## src/rtl/exmem_stage.sv

```systemverilog
`timescale 1ns/1ps
// Execute stage + EX/MEM register: single-cycle ALU ops, 16-step unsigned mul/div; EXMEM_FORWARD_EN adds EX/MEM->EX forwarding.
// Latency: ALU 1 edge; mul/div result lands 17 edges after issue.
// Backpressure: stall holds ID/EX from issue until the final mul/div step; flush and reset drop it.
module exmem_stage #(
    parameter int DATA_W = 16,
    parameter int REG_W  = 4
) (
    input  logic              clk,
    input  logic              reset,
    input  logic              flush,
    input  logic [1:0]        WBreg,
    input  logic [2:0]        Mreg,
    input  logic [3:0]        EXreg,
    input  logic [DATA_W-1:0] op1reg,
    input  logic [DATA_W-1:0] op2reg,
    input  logic [DATA_W-1:0] imm_valuereg,
    input  logic [REG_W-1:0]  readReg1reg,
    input  logic [REG_W-1:0]  readReg2reg,
    output logic              stall,
    output logic [1:0]        WB_out,
    output logic [2:0]        M_out,
    output logic [DATA_W-1:0] alu_result,
    output logic [DATA_W-1:0] hi_result,
    output logic              hi_write,
    output logic [DATA_W-1:0] store_data,
    output logic [REG_W-1:0]  dest_reg,
    output logic              zero_flag,
    output logic              ovf_flag
);
    localparam int CNT_W = $clog2(DATA_W);

    typedef enum logic {S_IDLE = 1'b0, S_BUSY = 1'b1} state_t;

    state_t            r_state, w_state_nxt;
    logic [CNT_W-1:0]  r_cnt;
    logic [DATA_W-1:0] r_md_hi, r_md_lo, r_md_b;
    logic              r_md_div;
    logic [1:0]        r_md_wb;
    logic [2:0]        r_md_m;
    logic [REG_W-1:0]  r_md_dest;

    logic [1:0]        r_wb;
    logic [2:0]        r_m;
    logic [DATA_W-1:0] r_alu, r_hi, r_store;
    logic              r_hiw, r_zero, r_ovf;
    logic [REG_W-1:0]  r_dest;

    logic [DATA_W-1:0] w_op_a, w_op_b_reg, w_op_b, w_sum, w_diff, w_alu;
    logic [DATA_W-1:0] w_mul_hi, w_mul_lo, w_div_hi, w_div_lo, w_step_hi, w_step_lo;
    logic [DATA_W:0]   w_mul_sum, w_div_trial;
    logic [2:0]        w_func;
    logic              w_is_md, w_last, w_ovf, w_div_ok;

`ifdef EXMEM_FORWARD_EN
    logic w_fwd_a, w_fwd_b;
    assign w_fwd_a    = (r_state == S_IDLE) && r_wb[1] && (r_dest == readReg1reg);
    assign w_fwd_b    = (r_state == S_IDLE) && r_wb[1] && (r_dest == readReg2reg);
    assign w_op_a     = w_fwd_a ? r_alu : op1reg;
    assign w_op_b_reg = w_fwd_b ? r_alu : op2reg;
`else
    logic w_unused_src2;
    assign w_unused_src2 = ^readReg2reg;
    assign w_op_a        = op1reg;
    assign w_op_b_reg    = op2reg;
`endif

    assign w_op_b  = EXreg[3] ? imm_valuereg : w_op_b_reg;
    assign w_func  = EXreg[2:0];
    assign w_is_md = (w_func[2:1] == 2'b10);
    assign w_last  = (r_state == S_BUSY) && (r_cnt == CNT_W'(DATA_W - 1));
    assign w_sum   = w_op_a + w_op_b;
    assign w_diff  = w_op_a - w_op_b;

    always_comb begin
        w_alu = '0;
        w_ovf = 1'b0;
        case (w_func)
            3'b000: begin
                w_alu = w_sum;
                w_ovf = (w_op_a[DATA_W-1] == w_op_b[DATA_W-1]) && (w_sum[DATA_W-1] != w_op_a[DATA_W-1]);
            end
            3'b001: begin
                w_alu = w_diff;
                w_ovf = (w_op_a[DATA_W-1] != w_op_b[DATA_W-1]) && (w_diff[DATA_W-1] != w_op_a[DATA_W-1]);
            end
            3'b010:  w_alu = w_op_a & w_op_b;
            3'b011:  w_alu = w_op_a | w_op_b;
            3'b110:  w_alu = w_op_a << w_op_b[CNT_W-1:0];
            3'b111:  w_alu = w_op_a >> w_op_b[CNT_W-1:0];
            default: w_alu = '0;
        endcase
    end

    // Shift-add keeps {hi,lo} as {partial product, remaining multiplier};
    // restoring divide keeps {remainder, dividend/quotient}. A zero divisor
    // always "fits", which yields all-ones quotient and remainder = A.
    assign w_mul_sum   = {1'b0, r_md_hi} + {1'b0, (r_md_lo[0] ? r_md_b : {DATA_W{1'b0}})};
    assign w_mul_hi    = w_mul_sum[DATA_W:1];
    assign w_mul_lo    = {w_mul_sum[0], r_md_lo[DATA_W-1:1]};
    assign w_div_trial = {r_md_hi, r_md_lo[DATA_W-1]} - {1'b0, r_md_b};
    assign w_div_ok    = ~w_div_trial[DATA_W];
    assign w_div_hi    = w_div_ok ? w_div_trial[DATA_W-1:0] : {r_md_hi[DATA_W-2:0], r_md_lo[DATA_W-1]};
    assign w_div_lo    = {r_md_lo[DATA_W-2:0], w_div_ok};
    assign w_step_hi   = r_md_div ? w_div_hi : w_mul_hi;
    assign w_step_lo   = r_md_div ? w_div_lo : w_mul_lo;

    always_ff @(posedge clk or posedge reset) begin
        if (reset) r_state <= S_IDLE;
        else       r_state <= w_state_nxt;
    end

    always_comb begin
        w_state_nxt = r_state;
        case (r_state)
            S_IDLE:  if (!flush && w_is_md)  w_state_nxt = S_BUSY;
            S_BUSY:  if (flush || w_last)    w_state_nxt = S_IDLE;
            default: w_state_nxt = S_IDLE;
        endcase
    end

    always_comb begin
        stall = 1'b0;
        if (!reset && !flush)
            stall = (r_state == S_IDLE) ? w_is_md : !w_last;
    end

    always_ff @(posedge clk or posedge reset) begin
        if (reset) begin
            r_cnt     <= '0;
            r_md_hi   <= '0;
            r_md_lo   <= '0;
            r_md_b    <= '0;
            r_md_div  <= 1'b0;
            r_md_wb   <= '0;
            r_md_m    <= '0;
            r_md_dest <= '0;
        end else if (flush) begin
            r_cnt <= '0;
        end else if (r_state == S_IDLE && w_is_md) begin
            r_cnt     <= '0;
            r_md_hi   <= '0;
            r_md_lo   <= w_op_a;
            r_md_b    <= w_op_b;
            r_md_div  <= w_func[0];
            r_md_wb   <= WBreg;
            r_md_m    <= Mreg;
            r_md_dest <= readReg1reg;
        end else if (r_state == S_BUSY) begin
            r_cnt   <= r_cnt + CNT_W'(1);
            r_md_hi <= w_step_hi;
            r_md_lo <= w_step_lo;
        end
    end

    always_ff @(posedge clk or posedge reset) begin
        if (reset) begin
            r_wb <= '0; r_m <= '0; r_alu <= '0; r_hi <= '0; r_hiw <= 1'b0;
            r_store <= '0; r_dest <= '0; r_zero <= 1'b0; r_ovf <= 1'b0;
        end else if (w_last && !flush) begin
            r_wb <= r_md_wb; r_m <= r_md_m; r_alu <= w_step_lo; r_hi <= w_step_hi; r_hiw <= 1'b1;
            r_store <= '0; r_dest <= r_md_dest; r_zero <= (w_step_lo == '0); r_ovf <= 1'b0;
        end else if (flush || r_state == S_BUSY || w_is_md) begin
            r_wb <= '0; r_m <= '0; r_alu <= '0; r_hi <= '0; r_hiw <= 1'b0;
            r_store <= '0; r_dest <= '0; r_zero <= 1'b0; r_ovf <= 1'b0;
        end else begin
            r_wb <= WBreg; r_m <= Mreg; r_alu <= w_alu; r_hi <= '0; r_hiw <= 1'b0;
            r_store <= w_op_b_reg; r_dest <= readReg1reg; r_zero <= (w_alu == '0); r_ovf <= w_ovf;
        end
    end

    assign WB_out     = r_wb;
    assign M_out      = r_m;
    assign alu_result = r_alu;
    assign hi_result  = r_hi;
    assign hi_write   = r_hiw;
    assign store_data = r_store;
    assign dest_reg   = r_dest;
    assign zero_flag  = r_zero;
    assign ovf_flag   = r_ovf;
endmodule

```

## config.mk

```make
export PLATFORM = ihp-sg13g2
export DESIGN_NAME = exmem_stage
export DESIGN_NICKNAME = d
export VERILOG_FILES = /design/src/rtl/exmem_stage.sv
export SDC_FILE = /design/constraint.sdc
export NUM_CORES = 1
export LEC_CHECK = 0
export BUFFER_PORTS_ARGS = -buffer_cell sg13g2_buf_2
export CORE_ASPECT_RATIO = 0.75
export CORE_MARGIN = 20
export CORE_UTILIZATION = 55
export CTS_BUF_LIST = sg13g2_buf_4 sg13g2_buf_8
export CTS_CLUSTER_DIAMETER = 200
export DETAILED_ROUTE_END_ITERATION = 10
export PLACE_DENSITY = 0.76
export SYNTH_ARGS = -nofsm -noshare
export SYNTH_HDL_FRONTEND = slang
export SYNTH_SLANG_ARGS = --single-unit
```

## constraint.sdc

```tcl
create_clock -name clk -period 3.4 [get_ports clk]
set_input_delay 0.51 -clock clk [delete_from_list [all_inputs] [get_ports clk]]
set_output_delay 0.51 -clock clk [all_outputs]
set_load 0.005 [all_outputs]
```

## ihp-sg13g2_excerpts/config.mk

```make
# Excerpt of ihp-sg13g2/config.mk
# The design's config.mk overrides what is set with ?=.
export DONT_USE_CELLS += \
sg13g2_lgcp_1 \
sg13g2_sighold \
sg13g2_slgcp_1 \
sg13g2_dfrbp_2
export IO_PLACER_V ?= Metal2
export IO_PLACER_H ?= Metal3
export MIN_ROUTING_LAYER    ?= Metal2
export MAX_ROUTING_LAYER    ?= Metal5
```

## ihp-sg13g2_excerpts/tech.lef

```lef
# Excerpt of ihp-sg13g2/lef/sg13g2_tech.lef
LAYER Metal2
  TYPE ROUTING ;
  DIRECTION VERTICAL ;
  PITCH 0.48 ;
  WIDTH 0.20 ;
END Metal2
LAYER Metal3
  TYPE ROUTING ;
  DIRECTION HORIZONTAL ;
  PITCH 0.42 ;
  WIDTH 0.20 ;
END Metal3
LAYER Metal4
  TYPE ROUTING ;
  DIRECTION VERTICAL ;
  PITCH 0.48 ;
  WIDTH 0.20 ;
END Metal4
LAYER Metal5
  TYPE ROUTING ;
  DIRECTION HORIZONTAL ;
  PITCH 0.42 ;
  WIDTH 0.20 ;
END Metal5
# Excerpt of ihp-sg13g2/lef/sg13g2_stdcell.lef
SITE CoreSite
  CLASS CORE ;
  SIZE 0.48 BY 3.78 ;
END CoreSite
```

## ihp-sg13g2_excerpts/setRC.tcl

```tcl
# Excerpt of ihp-sg13g2/setRC.tcl
# Resistance in kohm and capacitance in pF, per um of wire. Final timing uses extracted values instead.
set_layer_rc -layer Metal2 -resistance 2.53519E-03 -capacitance 1.69121E-04
set_layer_rc -layer Metal3 -resistance 1.54329E-03 -capacitance 1.82832E-04
set_layer_rc -layer Metal4 -resistance 6.31424E-04 -capacitance 1.66454E-04
set_layer_rc -layer Metal5 -resistance 6.84051E-04 -capacitance 8.57431E-05
set_wire_rc -signal -resistance 2.07259E-03 -capacitance 1.73072E-04
set_wire_rc -clock -resistance 2.48603E-03 -capacitance 1.44812E-04
```

## ihp-sg13g2_excerpts/cells.lib

```liberty
/* An excerpt, not the whole library; the values are those that the flow read. Cells: for some kinds
   of gate, the type with the most instances after synthesis. Some cells of the worst setup path
   after synthesis are included. Delay tables are given for some arcs of that path, cut to the rows
   and columns near its slews and loads. Everything else is left out. */
/* ihp-sg13g2/lib/sg13g2_stdcell_typ_1p20V_25C.lib */
library (sg13g2_stdcell_typ_1p20V_25C) {
  delay_model : table_lookup;
  capacitive_load_unit (1,pf);
  leakage_power_unit : "1pW";
  time_unit : "1ns";
  voltage_unit : "1V";
  input_threshold_pct_fall : 50;
  input_threshold_pct_rise : 50;
  nom_temperature : 25;
  nom_voltage : 1.2;
  output_threshold_pct_fall : 50;
  output_threshold_pct_rise : 50;
  slew_lower_threshold_pct_fall : 20;
  slew_lower_threshold_pct_rise : 20;
  slew_upper_threshold_pct_fall : 80;
  slew_upper_threshold_pct_rise : 80;
  operating_conditions (sg13g2_stdcell_typ_1p20V_25C) {
    process : 1;
    temperature : 25;
    voltage : 1.2;
  }
  lu_table_template (TIMING_DELAY_7x7ds1) {
    variable_1 : input_net_transition;
    variable_2 : total_output_net_capacitance;
  }
  cell (sg13g2_and2_1) {
    area : 9.072;
    pin (X) {
      direction : "output";
      function : "(A*B)";
      max_capacitance : 0.3;
      timing () {
        related_pin : "A";
        timing_sense : positive_unate;
        timing_type : combinational;
        cell_rise (TIMING_DELAY_7x7ds1) {
          index_1 ("0.6408, 1.263, 2.5074");
          index_2 ("0.001, 0.0234, 0.039");
          values ( \
            "0.189275, 0.270038, 0.31354", \
            "0.24278, 0.336912, 0.380839", \
            "0.314294, 0.430414, 0.478318" \
          );
        }
      }
    }
    pin (A) {
      direction : "input";
      capacitance : 0.00254256;
    }
    pin (B) {
      direction : "input";
      capacitance : 0.00253612;
    }
  }
  cell (sg13g2_buf_1) {
    area : 7.2576;
    cell_leakage_power : 110.317;
    pin (X) {
      direction : "output";
      function : "A";
      max_capacitance : 0.3;
    }
    pin (A) {
      direction : "input";
      capacitance : 0.00226339;
    }
  }
  cell (sg13g2_dfrbpq_1) {
    area : 48.9888;
    cell_leakage_power : 510.516;
    pin (Q) {
      direction : "output";
      function : "IQ";
      max_capacitance : 0.3;
    }
    pin (CLK) {
      direction : "input";
      capacitance : 0.00276968;
    }
    pin (D) {
      direction : "input";
      capacitance : 0.00141962;
    }
    pin (RESET_B) {
      direction : "input";
      capacitance : 0.00508666;
    }
    ff (IQ,IQN) {
      clear : "RESET_B'";
      clocked_on : "CLK";
      next_state : "D";
    }
  }
  cell (sg13g2_inv_1) {
    area : 5.4432;
    pin (Y) {
      direction : "output";
      function : "!(A)";
      max_capacitance : 0.3;
      timing () {
        related_pin : "A";
        timing_sense : negative_unate;
        timing_type : combinational;
        cell_rise (TIMING_DELAY_7x7ds1) {
          index_1 ("0.0186, 0.0966, 0.174");
          index_2 ("0.18, 0.3");
          values ( \
            "0.518173, 0.849492", \
            "0.563548, 0.894211", \
            "0.604919, 0.93662" \
          );
        }
      }
    }
    pin (A) {
      direction : "input";
      capacitance : 0.00286745;
    }
  }
  cell (sg13g2_nand2_1) {
    area : 7.2576;
    cell_leakage_power : 81.2456;
    pin (Y) {
      direction : "output";
      function : "!(A*B)";
      max_capacitance : 0.3;
    }
    pin (A) {
      direction : "input";
      capacitance : 0.00288593;
    }
    pin (B) {
      direction : "input";
      capacitance : 0.00297812;
    }
  }
  cell (sg13g2_o21ai_1) {
    area : 9.072;
    cell_leakage_power : 126.64;
    pin (Y) {
      direction : "output";
      function : "!((A1+A2)*B1)";
      max_capacitance : 0.3;
    }
    pin (A1) {
      direction : "input";
      capacitance : 0.00337155;
    }
    pin (A2) {
      direction : "input";
      capacitance : 0.0033406;
    }
    pin (B1) {
      direction : "input";
      capacitance : 0.00320963;
    }
  }
}
```

# Use of the excerpt's cells after synthesis
# cell_type count total_area_um2
set synth_cell_usage {}
lappend synth_cell_usage {o21ai_1 183 1660.2}
lappend synth_cell_usage {nand2_1 168 1219.3}
lappend synth_cell_usage {buf_1 129 936.2}
lappend synth_cell_usage {dfrbpq_1 123 6025.6}
lappend synth_cell_usage {inv_1 60 326.6}
lappend synth_cell_usage {and2_1 54 489.9}
lappend synth_cell_usage {{types not in the excerpt (29)} 785 9093.8}
lappend synth_cell_usage {{all cells} 1502 19751.6}

# Cell delays on the worst setup path before layout
# Ideal clock, no wire load.
dict set report synth_path_start {
  path_type {input -> output}
  port_arrival_ns 0.5100
}
# cell_type pins edges input_transition_ns output_load_pF arc_delay_ns
set synth_path_arcs {}
lappend synth_path_arcs {inv_1 {A -> Y} {fall -> rise} 0.0000 0.6294 1.7488}
lappend synth_path_arcs {and2_1 {A -> X} {rise -> rise} 2.5353 0.0050 0.3367}
dict set report synth_capture {
  arrival_time_ns 2.5955
  required_time_ns 2.8900
  slack_ns 0.2945
}

==> summary.md <==
| Metric | Value |
|---|---|
| Status | `finished, violations left` |
| Failing checks | `max-fanout violations` |
| Post-CTS Setup Inserts | `0` |
| DR vias | `11565` |
| Setup CP Type | `input port to flop` |
| CTS hold repair buffers | `0` |
| Pin count of the biggest net entering global routing | `17` |
| Worst skew pair latency | `0.31 ns` |
| Detailed-router iteration count before antenna repair | `5` |
| WP data required | `3.57 ns` |
| RSZ-0062 raised after global routing | `false` |
| Worst path top cell family by delay | `compound AO/OA/AOI/OAI gates` |
| CTS tree | `done` |
| DRC Markers | `0` |
| HP Class | `flop to flop` |
| Worst-path fanout max | `8` |
| Vias in the first global route | `11321` |
| Crit end category | `flop` |
| Nets | `1744` |
| Synth warn | `1` |
| Max stage delay on crit path | `0.48 ns` |
| Pwr dens | `260 nW/um^2` |
| Placed instance area | `20700 sq um` |
| Max IR drop VDD | `4710 uV` |
| Setup ws final | `0.467 ns` |
| Syn Inst Count | `1502` |
| Core area | `34700 sq um` |
| # rows | `42` |
| Max Clock Freq | `0.341 GHz` |
| Unique masters post-synth | `35` |
| Die Area | `52800 sq um` |
| WP buf/inv | `3` |
| Placed insts | `1625` |
| Final ANT Viol Nets | `0` |
| CP Launch Type | `input port` |
| GPL Wtd Cong | `0.610` |
| Tapcells | `0` |
| Ratio of cells with drive above 1 in the final layout | `10.8%` |
| Die height | `204 microns` |
| Static Leak | `914 nW` |
| Seq/Total Area, Yosys | `30.5%` |
| CP max-delay cell | `a221oi_1` |
| Initial drt markers | `905` |
| Most frequent cells in the layout | `183 x o21ai_1, 168 x nand2_1, 153 x buf_1, 128 x buf_2, 123 x dfrbpq_1` |
| DR WL/cell | `30.3 microns` |
| Initial Util | `57.0%` |
| Cell Area, Synth | `19800 sq um` |
| Pins over their fanout limit | `1` |
| Crit path top cell by count | `a221oi_1` |
| Max cap viols | `0` |
| I/O pins | `129` |
| Clock Sinks | `123` |
| Worst endpoint data arrival time | `3.11 ns` |
| Area Growth Syn to Fin | `11.0%` |
| Final std cells w/o fill | `1679` |
| Worst-path clk slew | `0.02 ns` |
| Via/cell ratio | `6.89` |
| Commonest non-fill, non-tap cell in the layout | `o21ai_1` |
| # setup viols final | `0` |
| Cts repair resizes | `0` |
| Total GRT Usage | `12.5%` |
| Slew Viols, Final | `0` |
| Clk_skew | `0.0132 ns` |
| Remaining Overflow, GRT | `0` |
| WL Metal3 | `26200 microns` |
| Syn Area/Cell | `13.2 sq um` |
| Final setup TNS | `0 ns` |
| Root Buffer | `buf_8` |
| Period utilization | `86.3%` |
| Initial antenna violation count | `0` |
| Final Cell Area | `21900 sq um` |
| Top_reg_cell synth | `dfrbpq_1` |
| Clk buf depth | `3` |
| Antenna diode count | `0` |
| IO buf count | `124` |
| Number of buffers created by CTS | `49` |
| First-pass GRT wire length | `77100 microns` |
| #FFs+latches synth | `123` |
| Period minus WS final | `2.93 ns` |
| Hold Slack | `0.300 ns` |
| Metal2 WL | `21700 microns` |
| Detailed Place HPWL | `41000 microns` |
| Metal4 wire length | `2460 microns` |
| Worst slew pin tran | `0.591 ns` |
| Crit-path cells | `buf_2 -> buf_1 -> buf_1 -> a21o_1 -> nand2_1 -> o21ai_1 -> a221oi_1 -> a221oi_1 -> or2_1 -> a221oi_1 -> a221oi_1 -> and4_1 -> nand4_1 -> o21ai_1` |
| Rel. slew slack | `76.4%` |
| Syn Nets | `1570` |
| # H-tree levels | `5` |
| WL final | `50800 microns` |
| Post-Place Setup Slack | `0.238 ns` |
| Chip width | `259 microns` |
| Final Hold Viols | `0` |
==> worst min-delay path, stage by stage, from the launching register on <==
cell and delay [ns]:
dfrbpq_1 0.19, nand2_1 0.04, o21ai_1 0.04
==> metrics by stage <==
step / util (%) / power, W
global placement: 59.8 / 0.00404
global route: 63.2 / 0.00596
finish: 63.2 / 0.00570
CTS: 63.2 / 0.00567
detailed placement: 59.8 / 0.00409
floorplan: - / 0.00368
==> Yosys cell counts, types with 5 or more instances <==
library cell,number,area (sq um)
nand2b_1,39,354
a21oi_1,111,1010
nor4_1,12,131
xnor2_1,47,682
or3_1,9,114
nand3_1,37,336
or2_1,17,154
buf_2,22,200
and2_1,54,490
buf_1,129,936
nand2_1,168,1220
o21ai_1,183,1660
a221oi_1,49,711
xor2_1,12,174
inv_1,60,327
nor3_1,36,327
a21o_1,30,381
nor2_1,121,878
buf_4,5,72.6
mux2_1,72,1310
a22oi_1,47,510
and4_1,6,87.1
and3_1,15,191
nand3b_1,7,88.9
nand4_1,20,218
or4_1,8,116
nor2b_1,43,390
dfrbpq_1,123,6030
mux4_1,14,533
==> kinds of logic (layout without fill, tap and decap cells) <==
group,after synthesis,count (layout),share of synthesized area (%)
mux,87,87,9.42
compound gates,421,421,21.7
flops,123,123,30.5
xor+xnor,59,59,4.34
simple gates,594,594,25.9
buf+inv,218,395,8.12
==> worst paths after layout <==
| path | from | endpoint | slack, ns | depth (start not counted) |
|---|---|---|---|---|
| max reg2reg | r_md_hi[0]$_DFFE_PP0P_ | r_md_hi[3]$_DFFE_PP0P_ | 0.77 | 14 |
| min in group asynchronous | reset | r_md_wb[1]$_DFFE_PP0P_ | 0.70 | 3 |
| max | EXreg[3] | zero_flag$_DFF_PP0_ | 0.47 | 14 |
| min reg2reg | r_md_lo[8]$_DFFE_PP0P_ | r_md_lo[8]$_DFFE_PP0P_ | 0.30 | 2 |
| min | r_md_lo[8]$_DFFE_PP0P_ | r_md_lo[8]$_DFFE_PP0P_ | 0.30 | 2 |
| max in group asynchronous | reset | r_md_b[1]$_DFFE_PP0P_ | 2.08 | 5 |
==> layer usage <==
layer   share of wire (%)  global-route usage, %  vias to the layer above
Metal1                  -                      -                     5694
Metal5                1.0                  0.311                        -
Metal4                4.8                  0.358                       37
Metal2                 43                   25.7                     5360
Metal3                 51                   23.5                      474
==> layout make-up <==
class	count	area, sq um
fillers	1872	12700
multi-input cells	1161	12100
flip-flops and latches	123	6030
repair buffers	281	2270
clock buffers	49	1160
inverters	60	327
clock inverters	5	27.2
==> report_power, final <==
| group | switching [W] | internal [W] | total (W) |
|---|---|---|---|
| Clock | 0.000511 | 0.00106 | 0.00157 |
| Combinational | 0.00105 | 0.000709 | 0.00176 |
| Sequential | 0.000143 | 0.00223 | 0.00237 |
(Power assumes the default switching activity.)
